[config.mk]
export PLATFORM = asap7
export DESIGN_NAME = pipe_stage_reg
export DESIGN_NICKNAME = d
export VERILOG_FILES = /design/src/rtl/pipe_pkg.sv /design/src/rtl/sat_counter.sv /design/src/rtl/pipe_stage_reg.sv
export SDC_FILE = /design/constraint.sdc
export NUM_CORES = 1
export LEC_CHECK = 0
export CAP_MARGIN = 20
export CORE_MARGIN = 0.75
export CORE_UTILIZATION = 55
export CORNER = TC
export DETAILED_ROUTE_END_ITERATION = 16
export DONT_BUFFER_PORTS = 1
export GPL_ROUTABILITY_DRIVEN = 0
export PLACE_DENSITY_LB_ADDON = 0.08
export SLEW_MARGIN = 20
export SYNTH_ARGS = -nofsm -noshare
export SYNTH_HDL_FRONTEND = slang
export SYNTH_HIERARCHICAL = 1
export SYNTH_MINIMUM_KEEP_SIZE = 0
export SYNTH_SLANG_ARGS = --single-unit
[constraint.sdc]
# times in ps, capacitances in fF
create_clock -name clk -period 360 [get_ports clk]
set_clock_uncertainty 20 [all_clocks]
set_input_delay 72 -clock clk [delete_from_list [all_inputs] [get_ports clk]]
set_output_delay 72 -clock clk [all_outputs]
set_load 1 [all_outputs]
[src/rtl/pipe_pkg.sv]
// Shared constants for the MIPS inter-stage pipeline registers: NOP encoding,
// per-boundary bundle widths and the downstream stage names used by tracing.
package pipe_pkg;

    localparam logic [31:0] NOP_INSTR = 32'h0000_0000;

    // IF/ID carries pc+4; ID/EX carries rd1, rd2, signimm, rt, rd.
    localparam int IFID_CTRL_W  = 1;
    localparam int IFID_DATA_W  = 32;
    localparam int IFID_CNT_W   = 16;
    localparam int IDEX_CTRL_W  = 9;
    localparam int IDEX_DATA_W  = 106;
    localparam int IDEX_CNT_W   = 16;
    localparam int EXMEM_CTRL_W = 3;
    localparam int EXMEM_DATA_W = 69;
    localparam int EXMEM_CNT_W  = 16;
    localparam int MEMWB_CTRL_W = 2;
    localparam int MEMWB_DATA_W = 69;
    localparam int MEMWB_CNT_W  = 16;

    localparam string IFID_NAME  = "ID";
    localparam string IDEX_NAME  = "EX";
    localparam string EXMEM_NAME = "MEM";
    localparam string MEMWB_NAME = "WB";

endpackage

[src/rtl/sat_counter.sv]
// Saturating up-counter with synchronous active-high clear; sticks at all-ones.
module sat_counter #(
    parameter int W = 16
) (
    input  logic         clk,
    input  logic         reset,
    input  logic         inc,
    output logic [W-1:0] count
);

    logic [W-1:0] count_q, count_d;

    always_comb begin
        count_d = count_q;
        if (inc && (count_q != {W{1'b1}}))
            count_d = count_q + W'(1);
    end

    always_ff @(posedge clk) begin
        if (reset) count_q <= '0;
        else       count_q <= count_d;
    end

    assign count = count_q;

endmodule

[src/rtl/pipe_stage_reg.sv]
// One-deep pipeline register with hold (stall), bubble insert (flush), ctrl
// zeroing on bubbles and saturating stall/bubble counters. PIPE_TRACE_EN adds a sim trace.
module pipe_stage_reg
    import pipe_pkg::*;
#(
    parameter int    CTRL_W     = EXMEM_CTRL_W,
    parameter int    DATA_W     = EXMEM_DATA_W,
    parameter int    CNT_W      = EXMEM_CNT_W,
    parameter string STAGE_NAME = EXMEM_NAME
) (
    input  logic              clk,
    input  logic              reset,
    input  logic              stall,
    input  logic              flush,
    input  logic              valid_in,
    input  logic [CTRL_W-1:0] ctrl_in,
    input  logic [DATA_W-1:0] data_in,
    input  logic [31:0]       instr_in,
    output logic              valid_out,
    output logic [CTRL_W-1:0] ctrl_out,
    output logic [DATA_W-1:0] data_out,
    output logic [31:0]       instr_out,
    output logic [CNT_W-1:0]  stall_cnt,
    output logic [CNT_W-1:0]  bubble_cnt
);

    logic              valid_q, valid_d;
    logic [CTRL_W-1:0] ctrl_q,  ctrl_d;
    logic [DATA_W-1:0] data_q,  data_d;
    logic [31:0]       instr_q, instr_d;
    logic              stall_inc, bubble_inc;

    // Flush beats stall; data is left alone on a flush since only ctrl can do harm.
    always_comb begin
        valid_d = valid_q;
        ctrl_d  = ctrl_q;
        data_d  = data_q;
        instr_d = instr_q;
        if (flush) begin
            valid_d = 1'b0;
            ctrl_d  = '0;
            instr_d = NOP_INSTR;
        end else if (!stall) begin
            valid_d = valid_in;
            ctrl_d  = valid_in ? ctrl_in : '0;
            data_d  = data_in;
            instr_d = instr_in;
        end
    end

    assign stall_inc  = stall && !flush && valid_q;
    assign bubble_inc = flush || (!stall && !valid_in);

    always_ff @(posedge clk) begin
        if (reset) begin
            valid_q <= 1'b0;
            ctrl_q  <= '0;
            data_q  <= '0;
            instr_q <= NOP_INSTR;
        end else begin
            valid_q <= valid_d;
            ctrl_q  <= ctrl_d;
            data_q  <= data_d;
            instr_q <= instr_d;
        end
    end

    sat_counter #(.W(CNT_W)) u_stall_cnt (
        .clk   (clk),
        .reset (reset),
        .inc   (stall_inc),
        .count (stall_cnt)
    );

    sat_counter #(.W(CNT_W)) u_bubble_cnt (
        .clk   (clk),
        .reset (reset),
        .inc   (bubble_inc),
        .count (bubble_cnt)
    );

    assign valid_out = valid_q;
    assign ctrl_out  = ctrl_q;
    assign data_out  = data_q;
    assign instr_out = instr_q;

`ifdef PIPE_TRACE_EN
    always @(posedge clk) begin
        if (!reset && valid_d)
            $display("Instruction %h is in %s stage", instr_d, STAGE_NAME);
    end
`endif

endmodule
==> results.txt, run 1 <==
status - finished, final reports clean
Worst VDD drop - 4.03 mV
diodes inserted - 0
worst min path class - input pin to flip-flop
Avg Inst Size Synth - 0.134 sq um
GRT Total Usage - 10.4%
Slew @ Worst Pin - 186 ps
die area - 199 sq um
hold slack - 7.29 ps
YS warnings - 34
Post-Synthesis Cells - 652
Syn-to-layout area delta - 17.6%
routed vias - 5,997
share of layout cells above drive strength 1 - 46.1%
commonest cells after routing, fill and taps aside - 146 x BUFx2, 137 x INVx1, 137 x DFFHQNx1
Worst-path clk slew - 15 ps
initial DRC count - 202
RSZ-0062 raised after global routing - no
CP required - 406 ps
Final HPWL DP - 1180 microns
Tmin final - 296 ps
final hold vios - 0
Post-route DRC - 0
most common cell after layout, fill and taps aside - BUFx2
Ports - 246
maximum number of pins on one net before global-route repair - 47
fin. max-slew vios - 0
setup bufs post-CTS - 0
FP Rows - 46
TritonCTS Sinks - 137
Fmax - 3.38 GHz
Synth Cell Area - 87.5 sq um
Max clock buf depth - 2
CTS tree - done
overflow left after global routing - 0
Crit Path Category - flip-flop to flip-flop
Leak Pwr - 91.3 nW
Synth cell types - 27
Clk Latency, worst-skew pair - 82 ps
first-pass GRT wire length - 2640 microns
max_cap viols - 0
WL final - 1770 microns
Final WS setup - 64.4 ps
Die W - 14.1 microns
Pre-Repair DR Iteration Count - 4
Tot Pwr - 1.07 mW
relative slew slack - 41.8%
power per standard cell area - 10,400 mW/mm^2
Post-DP Area - 86.3 sq um
final setup TNS - 0 ps
CP Capture Type - flip-flop
Seq/Total Area, Yosys - 45.6%
CTS resizes - 0
Critical Path Source Type - flip-flop
Core ar. - 156 sq um
DRT antenna net count - 0
routed length per instance - 1.99 microns
height of the chip - 14.1 microns
Synthesized Nets - 761
CTS Buf Count - 17
Finished Cell Area - 103 sq um
synthesized flop and latch total - 137
CP Max Fanout - 12
CTS Root Cell - BUFx4
Final nets - 893
crit share post-route - 82.1%
PortBufs - 0
WP data arrival - 342 ps
Vias/cell - 6.75
pre-CTS setup slack - 64.8 ps
vias in the first global route - 5,633
Initial Util - 56.0%
final setup vio count - 0
# H-tree levels - 4
[metrics by stage]
| step | util [%] | std cells |
|---|---|---|
| after floorplan | - | 652 |
| after global placement | 55.2 | 711 |
| after detailed placement | 55.2 | 711 |
| after CTS | 64.1 | 857 |
| after global routing | 65.9 | 888 |
| final | 65.9 | 888 |
[metal layers]
layer	GRT usage, %	wire, microns	up-vias	share of wire, %
M2	21.7	591	3036	33
M3	19.7	824	508	47
M6	0	0	0	0
M7	0	0	-	0
M5	4.31	95	2	5.4
M4	5.69	259	136	15
M1	-	-	2315	-
[kinds of logic (layout without fill, tap and decap cells)]
family / Yosys count / after routing / share of synthesized area (%)
buffers and inverters: 180 / 324 / 12.4
XOR/XNOR: 26 / 26 / 5.06
AND/OR/NAND/NOR: 198 / 198 / 22.2
AO/OA/AOI/OAI: 111 / 111 / 14.7
flip-flops: 137 / 137 / 45.6
[final timing paths]
check	start	to	slack, ps	depth (start not counted)
hold / removal	instr_in[0]	instr_out[0]	7	2
setup reg to reg	u_bubble_cnt/count[5]	u_bubble_cnt/count[14]	64	5
setup / recovery	u_bubble_cnt/count[5]	u_bubble_cnt/count[14]	64	5
hold reg to reg	u_bubble_cnt/count[15]	u_bubble_cnt/count[15]	54	3
[sequential cells by signal, summed over array words and instances, names as in the netlist]
signal              cells
data_out               69
u_bubble_cnt/count     16
u_stall_cnt/count      16
ctrl_out                3
valid_out               1
instr_out              32
[cell usage after synthesis]
cell / instances / area (sq um)
INVx1: 137 / 5.99
AND4x1: 6 / 0.612
NOR2x1: 23 / 2.01
AND2x2: 3 / 0.262
OR2x2: 33 / 2.89
DFFHQNx1: 137 / 39.9
NAND2x1: 70 / 6.12
AND4x2: 8 / 0.933
BUFx3: 11 / 0.962
AND5x1: 4 / 0.467
NOR3x1: 4 / 0.642
OR5x1: 2 / 0.233
AND3x2: 4 / 0.408
OR4x1: 6 / 0.612
OR2x6: 1 / 0.175
NOR2x2: 18 / 2.62
BUFx6f: 4 / 0.583
INVx2: 3 / 0.175
AND3x1: 12 / 1.05
BUFx12f: 7 / 1.84
AOI21x1: 6 / 0.700
OA211x2: 102 / 11.9
OR3x1: 4 / 0.350
OA21x2: 3 / 0.306
BUFx2: 18 / 1.31
XNOR2x1: 18 / 3.15
XNOR2x2: 8 / 1.28
[area by class of cell]
| cell class | count | area, sq um |
|---|---|---|
| Clock buffer | 28 | 5.23 |
| Clock inverter | 3 | 0.219 |
| Fill cell | 745 | 53.4 |
| Inverter | 140 | 6.17 |
| Multi-Input combinational cell | 335 | 36.7 |
| Sequential cell | 137 | 39.9 |
| Tap cell | 92 | 2.68 |
| Timing Repair Buffer | 153 | 11.9 |
[power by group]
group / switching, mW / internal (mW) / total [mW]
Clock: 0.171 / 0.296 / 0.467
Sequential: 0.0131 / 0.478 / 0.491
Combinational: 0.0528 / 0.0611 / 0.114
Total: 0.237 / 0.835 / 1.07
[worst max-delay path, cell delays in order (launching register included)]
cell	delay, ps
DFFHQNx1	59
OR5x1	54
OR4x1	70
AND5x1	40
XNOR2x2	27
NOR2x1	10
[repair_timing]
item                                   in CTS  in global routing
hold buffers                              115                 29
endpoints found under the hold margin     104                 29
setup endpoints to repair                   0                  0
Note: power is estimated with default switching activity, not from simulation.
==> run 2: changes to the inputs <==
- clock period: 360 -> 290 ps (I/O delays scaled with it)
==> run 2 against run 1 <==
Compared with the run above:
- total power is 27% higher
- worst setup slack lost 57 ps
- design area up 5.2%
- register-to-register slack worse by 57 ps
- sequential power grew 24%
- largest power group unchanged
==> results.txt, run 2 (synthesis gave the netlist of run 1 again) <==
final core occ - 69.3% (+3.4 points)
maximum number of pins on one net before global-route repair - 60 (+28%)
RSZ-0062 raised after global routing - no
Die W - 14.1 microns (unchanged)
worst reg-to-reg setup slack - 7 ps (-57 ps)
CP Max Fanout - 12 (unchanged)
WP data arrival - 330 ps (-12 ps)
routed vias - 6,212 (+3.6%)
final setup vio count - 0 (unchanged)
TritonCTS Sinks - 137 (unchanged)
worst min path class - input pin to flip-flop
M4 wire len - 247 microns (-4.6%)
Finished Cell Area - 108 sq um (+5.2%)
Final HPWL DP - 1220 microns (+3.3%)
PortBufs - 0 (unchanged)
Post-route DRC - 0 (unchanged)
HP Start - data_in[9]
fin. max-slew vios - 0 (unchanged)
RR Endpoint - u_stall_cnt/count[14]
most common cell after layout, fill and taps aside - BUFx2
diodes inserted - 0 (unchanged)
initial DRC count - 158 (-22%)
Core ar. - 156 sq um (unchanged)
Reg area - 39.9 sq um (unchanged)
Final WS setup - 6.91 ps (-57.5 ps)
WL M2 - 625 microns (+5.8%)
die area - 199 sq um (unchanged)
# H-tree levels - 4 (unchanged)
Crit Path Category - flip-flop to flip-flop
Worst-path clk slew - 14 ps (about the same)
commonest cells after routing, fill and taps aside - 187 x BUFx2, 137 x INVx1, 137 x DFFHQNx1
WL final - 1800 microns (+1.7%)
routed length per instance - 1.89 microns (-5.0%)
first-pass GRT wire length - 2770 microns (+5.1%)
area of the multi-input gates - 37.1 sq um (+0.99%)
M3 routed WL - 816 microns (-0.97%)
Ports - 246 (unchanged)
Pre-Repair DR Iteration Count - 6 (+2)
worst r2r src - u_stall_cnt/count[6]
share of layout cells above drive strength 1 - 50.4% (+4.3 points)
Leak Pwr - 99.7 nW (+9.2%)
height of the chip - 14.1 microns (unchanged)
overflow left after global routing - 0 (unchanged)
Syn-to-layout area delta - 23.7%
Critical Path Source Type - flip-flop
hold endpoint - data_out[9]
fillcell total - 743 (-0.27%)
DRT antenna net count - 0 (unchanged)
pre-CTS setup slack - -7.88 ps (-72.7 ps)
CTS Buf Count - 17 (unchanged)
final hold vios - 0 (unchanged)
relative slew slack - 65.5% (+24 points)
CP required - 337 ps (-69 ps)
Initial Util - 56.0% (unchanged)
power per standard cell area - 12,600 mW/mm^2 (+21%)
Hold Crit Depth - 3 (+1)
FP Rows - 46 (unchanged)
Final nets - 955 (+6.9%)
CTS tree - done
Slew @ Worst Pin - 111 ps (-75.6 ps)
max_cap viols - 0 (unchanged)
Worst Reg-to-Reg Cells - 5 (unchanged)
GRT Total Usage - 10.9% (+0.49 points)
crit share post-route - 97.6% (+15 points)
Vias/cell - 6.53 (-3.3%)
Clk Latency, worst-skew pair - 83 ps (about the same)
Max clock buf depth - 2 (unchanged)
Tot Pwr - 1.37 mW (+27%)
vias in the first global route - 5,967 (+5.9%)
Worst VDD drop - 4.33 mV (+7.3%)
Tmin final - 283 ps (-12.5 ps)
max reg flops - 69 (unchanged)
Fmax - 3.53 GHz (+4.4%)
final setup TNS - 0 ps (unchanged)
CTS Root Cell - BUFx4
CP Capture Type - flip-flop
status - finished, final reports clean
Post-DP Area - 89.1 sq um (+3.2%)
-- run 2: cell types whose count changed in the layout (fill, tap and decap cells not counted) --
cell / previous run / this run
BUFx2: 146 / 187
BUFx3: 4 / 23
OR4x2: 0 / 1
BUFx4f: 4 / 2
INVx3: 3 / 2
BUFx16f: 2 / 0
BUFx6f: 3 / 8
OR4x1: 6 / 5
BUFx10: 20 / 22
AND5x2: 0 / 2
AND5x1: 4 / 2
BUFx8: 0 / 1
-- run 2: worst max path at each step --
stage / from / end / depth (start not counted)
floorplan: stall / u_bubble_cnt/count[14] / 8
global placement: u_stall_cnt/count[5] / u_stall_cnt/count[14] / 5
detailed placement: u_stall_cnt/count[6] / u_stall_cnt/count[14] / 5
CTS: u_stall_cnt/count[6] / u_stall_cnt/count[14] / 5
global route: u_bubble_cnt/count[5] / u_bubble_cnt/count[7] / 6
finish: u_stall_cnt/count[6] / u_stall_cnt/count[14] / 5
-- run 2: cell type report --
type	instances	area share (%)
clock buffers	30	5.13
clock inverters	2	0.135
inverters	140	5.70
multi-input cells	335	34.3
flip-flops and latches	137	36.9
well taps	92	2.48
repair buffers	215	15.4
-- run 2: through the flow --
step	hold slack [ps]	std cells
after global placement	39.5	735
after detailed placement	39.5	735
final	4.88	951
after floorplan	48.5	652
after CTS	-9.35	921
after global routing	0.0485	951
-- run 2: critical path, stage by stage, from the launching register on --
cell	delay [ps]
DFFHQNx1	60
OR5x1	48
OR4x2	62
AND5x1	38
XNOR2x2	28
NOR2x1	10
-- run 2: report_power, final --
part	leakage, nW	switching, mW	internal [mW]
clock	8.29	0.213	0.389
combinational	60.8	0.0706	0.0854
sequential	30.6	0.0158	0.593
-- run 2: timing repair --
item	CTS	global route
endpoints found under the setup margin	2	1
hold buffers	154	30
endpoints found under the hold margin	137	30
gates cloned	0	0
setup buffers	0	0
pin swaps	0	1
-- run 2: per-layer routing --
metal	share of wire, %	vias up	global-route usage [%]
M1	-	2444	-
M2	35	3167	22.7
M3	45	471	20.7
M4	14	130	5.83
M5	6.1	0	4.63
M6	0	0	0
M7	0	-	0
==> run 3: changes to the inputs <==
- clock period: 290 -> 310 ps (I/O delays scaled with it)
==> run 3 against run 2 <==
Compared with the run above:
- core utilization shrank 0.15 points
- cell count grew 0.21%
- die area is the same
- sequential share of layout area grew 0.080 points
- non-clock buffer count grew 2
- register-to-register slack gained 6 ps
- clock power shrank 6.0%
- routed wire length grew 2.7%
- design area shrank 0.22%
- first-iteration DRC count grew 13%
- sequential power shrank 6.6%
- total power shrank 6.3%
- critical path type unchanged
==> results.txt, run 3 (synthesis gave the netlist of run 1 again) <==
Final HPWL DP - 1200 microns (-1.3%)
Tot Pwr - 1.28 mW (-6.3%)
Seq pwr share - 44.4% (-0.2 points)
PortBufs - 0 (unchanged)
Fmax - 3.37 GHz (-4.7%)
relative slew slack - 71.1% (+5.7 points)
CTS tree - done
internal power - 0.986 mW (-7.6%)
CTS Root Cell - BUFx4
WP data arrival - 345 ps (+14 ps)
Max clock buf depth - 2 (unchanged)
worst min path class - input pin to flip-flop
CP Max Fanout - 12 (unchanged)
TritonCTS Sinks - 137 (unchanged)
crit share post-route - 95.8% (-1.8 points)
CTS Buf Count - 17 (unchanged)
Post-route DRC - 0 (unchanged)
RSZ-0062 raised after global routing - no
max reg flops - 69 (unchanged)
Pre-Repair DR Iteration Count - 4 (-2)
final setup vio count - 0 (unchanged)
CTS Hold Bufs - 152 (-1.3%)
setup bufs post-CTS - 0 (unchanged)
routed length per instance - 1.94 microns (+2.5%)
Ports - 246 (unchanged)
Core ar. - 156 sq um (unchanged)
Die W - 14.1 microns (unchanged)
Crit Path Category - flip-flop to flip-flop
WL final - 1850 microns (+2.7%)
most common cell after layout, fill and taps aside - BUFx2
maximum number of pins on one net before global-route repair - 48 (-20%)
first-pass GRT wire length - 2820 microns (+1.7%)
CP startpoint - u_stall_cnt/count[4]
Vias/cell - 6.59 (+0.85%)
final setup TNS - 0 ps (unchanged)
Leak Pwr - 98.2 nW (-1.5%)
Final nets - 957 (+0.21%)
final core occ - 69.1% (-0.15 points)
CP Capture Type - flip-flop
routed vias - 6,278 (+1.1%)
Worst-path clk slew - 15 ps (about the same)
overflow left after global routing - 0 (unchanged)
DRT antenna net count - 0 (unchanged)
vias in the first global route - 5,988 (+0.35%)
max_cap viols - 0 (unchanged)
worst r2r src - u_stall_cnt/count[4]
Critical Path Source Type - flip-flop
Tmin final - 297 ps (+13.9 ps)
Switch Pwr - 0.294 mW (-1.7%)
final hold vios - 0 (unchanged)
power per standard cell area - 11,800 mW/mm^2 (-6.1%)
CP required - 358 ps (+20 ps)
Syn-to-layout area delta - 23.4%
clock group share of total power - 44.2% (+0.2 points)
fin. max-slew vios - 0 (unchanged)
Slew @ Worst Pin - 92.4 ps (-18.1 ps)
share of layout cells above drive strength 1 - 50.4% (about the same)
Worst VDD drop - 4.19 mV (-3.2%)
diodes inserted - 0 (unchanged)
height of the chip - 14.1 microns (unchanged)
hold slack - 3.15 ps (-1.73 ps)
commonest cells after routing, fill and taps aside - 200 x BUFx2, 137 x INVx1, 137 x DFFHQNx1
Combinational Power Share - 11.3% (about the same)
Initial Util - 56.0% (unchanged)
initial DRC count - 178 (+13%)
FP Rows - 46 (unchanged)
HP Start - stall
die area - 199 sq um (unchanged)
Clk Latency, worst-skew pair - 84 ps (about the same)
GRT Total Usage - 11.1% (+0.21 points)
# H-tree levels - 4 (unchanged)
switching share of power - 23.0% (+1.1 points)
status - finished, final reports clean
-- run 3: layer usage --
metal,global-route usage [%],vias up,wire length [microns]
M1,-,2444,-
M2,22.4,3206,596
M3,21.6,475,867
M4,5.77,153,267
M5,5.04,0,117
M6,0,0,0
M7,0,-,0
-- run 3: power by group through the flow --
stage / clock network, mW / registers, mW / logic (mW)
after floorplan: 0 / 0.583 / 0.0988
after global placement: 0 / 0.584 / 0.0917
after detailed placement: 0 / 0.584 / 0.0924
after CTS: 0.571 / 0.569 / 0.133
after global routing: 0.588 / 0.569 / 0.153
final: 0.566 / 0.569 / 0.145
-- run 3: worst max-delay path, stage by stage (launching register included) --
cell      delay (ps)
DFFHQNx1          59
OR5x1             53
OR4x1             71
AND5x1            40
XNOR2x2           27
NOR2x1            10
-- run 3: area by class of cell --
cell class              count  area, sq um
fillers                   786         48.2
clock buffers              26         5.19
well taps                  92         2.68
flip-flops and latches    137         39.9
inverters                 140         6.17
multi-input cells         335         37.1
repair buffers            217         16.5
clock inverters             6        0.525
-- run 3: final timing paths --
check	slack, ps	cells past startpoint	endpoint
max	13	5	u_stall_cnt/count[14]
max reg2reg	13	5	u_stall_cnt/count[14]
min	3	2	instr_out[22]
min reg2reg	53	3	u_bubble_cnt/count[15]
-- run 3: through the flow --
stage	cell area, sq um	std cells	worst slack, ps
after floorplan	87.9	652	4.87
after global placement	87.7	721	17.9
after detailed placement	87.7	721	14.0
after CTS	105	905	14.4
after global routing	108	953	3.73
final	108	953	13.0
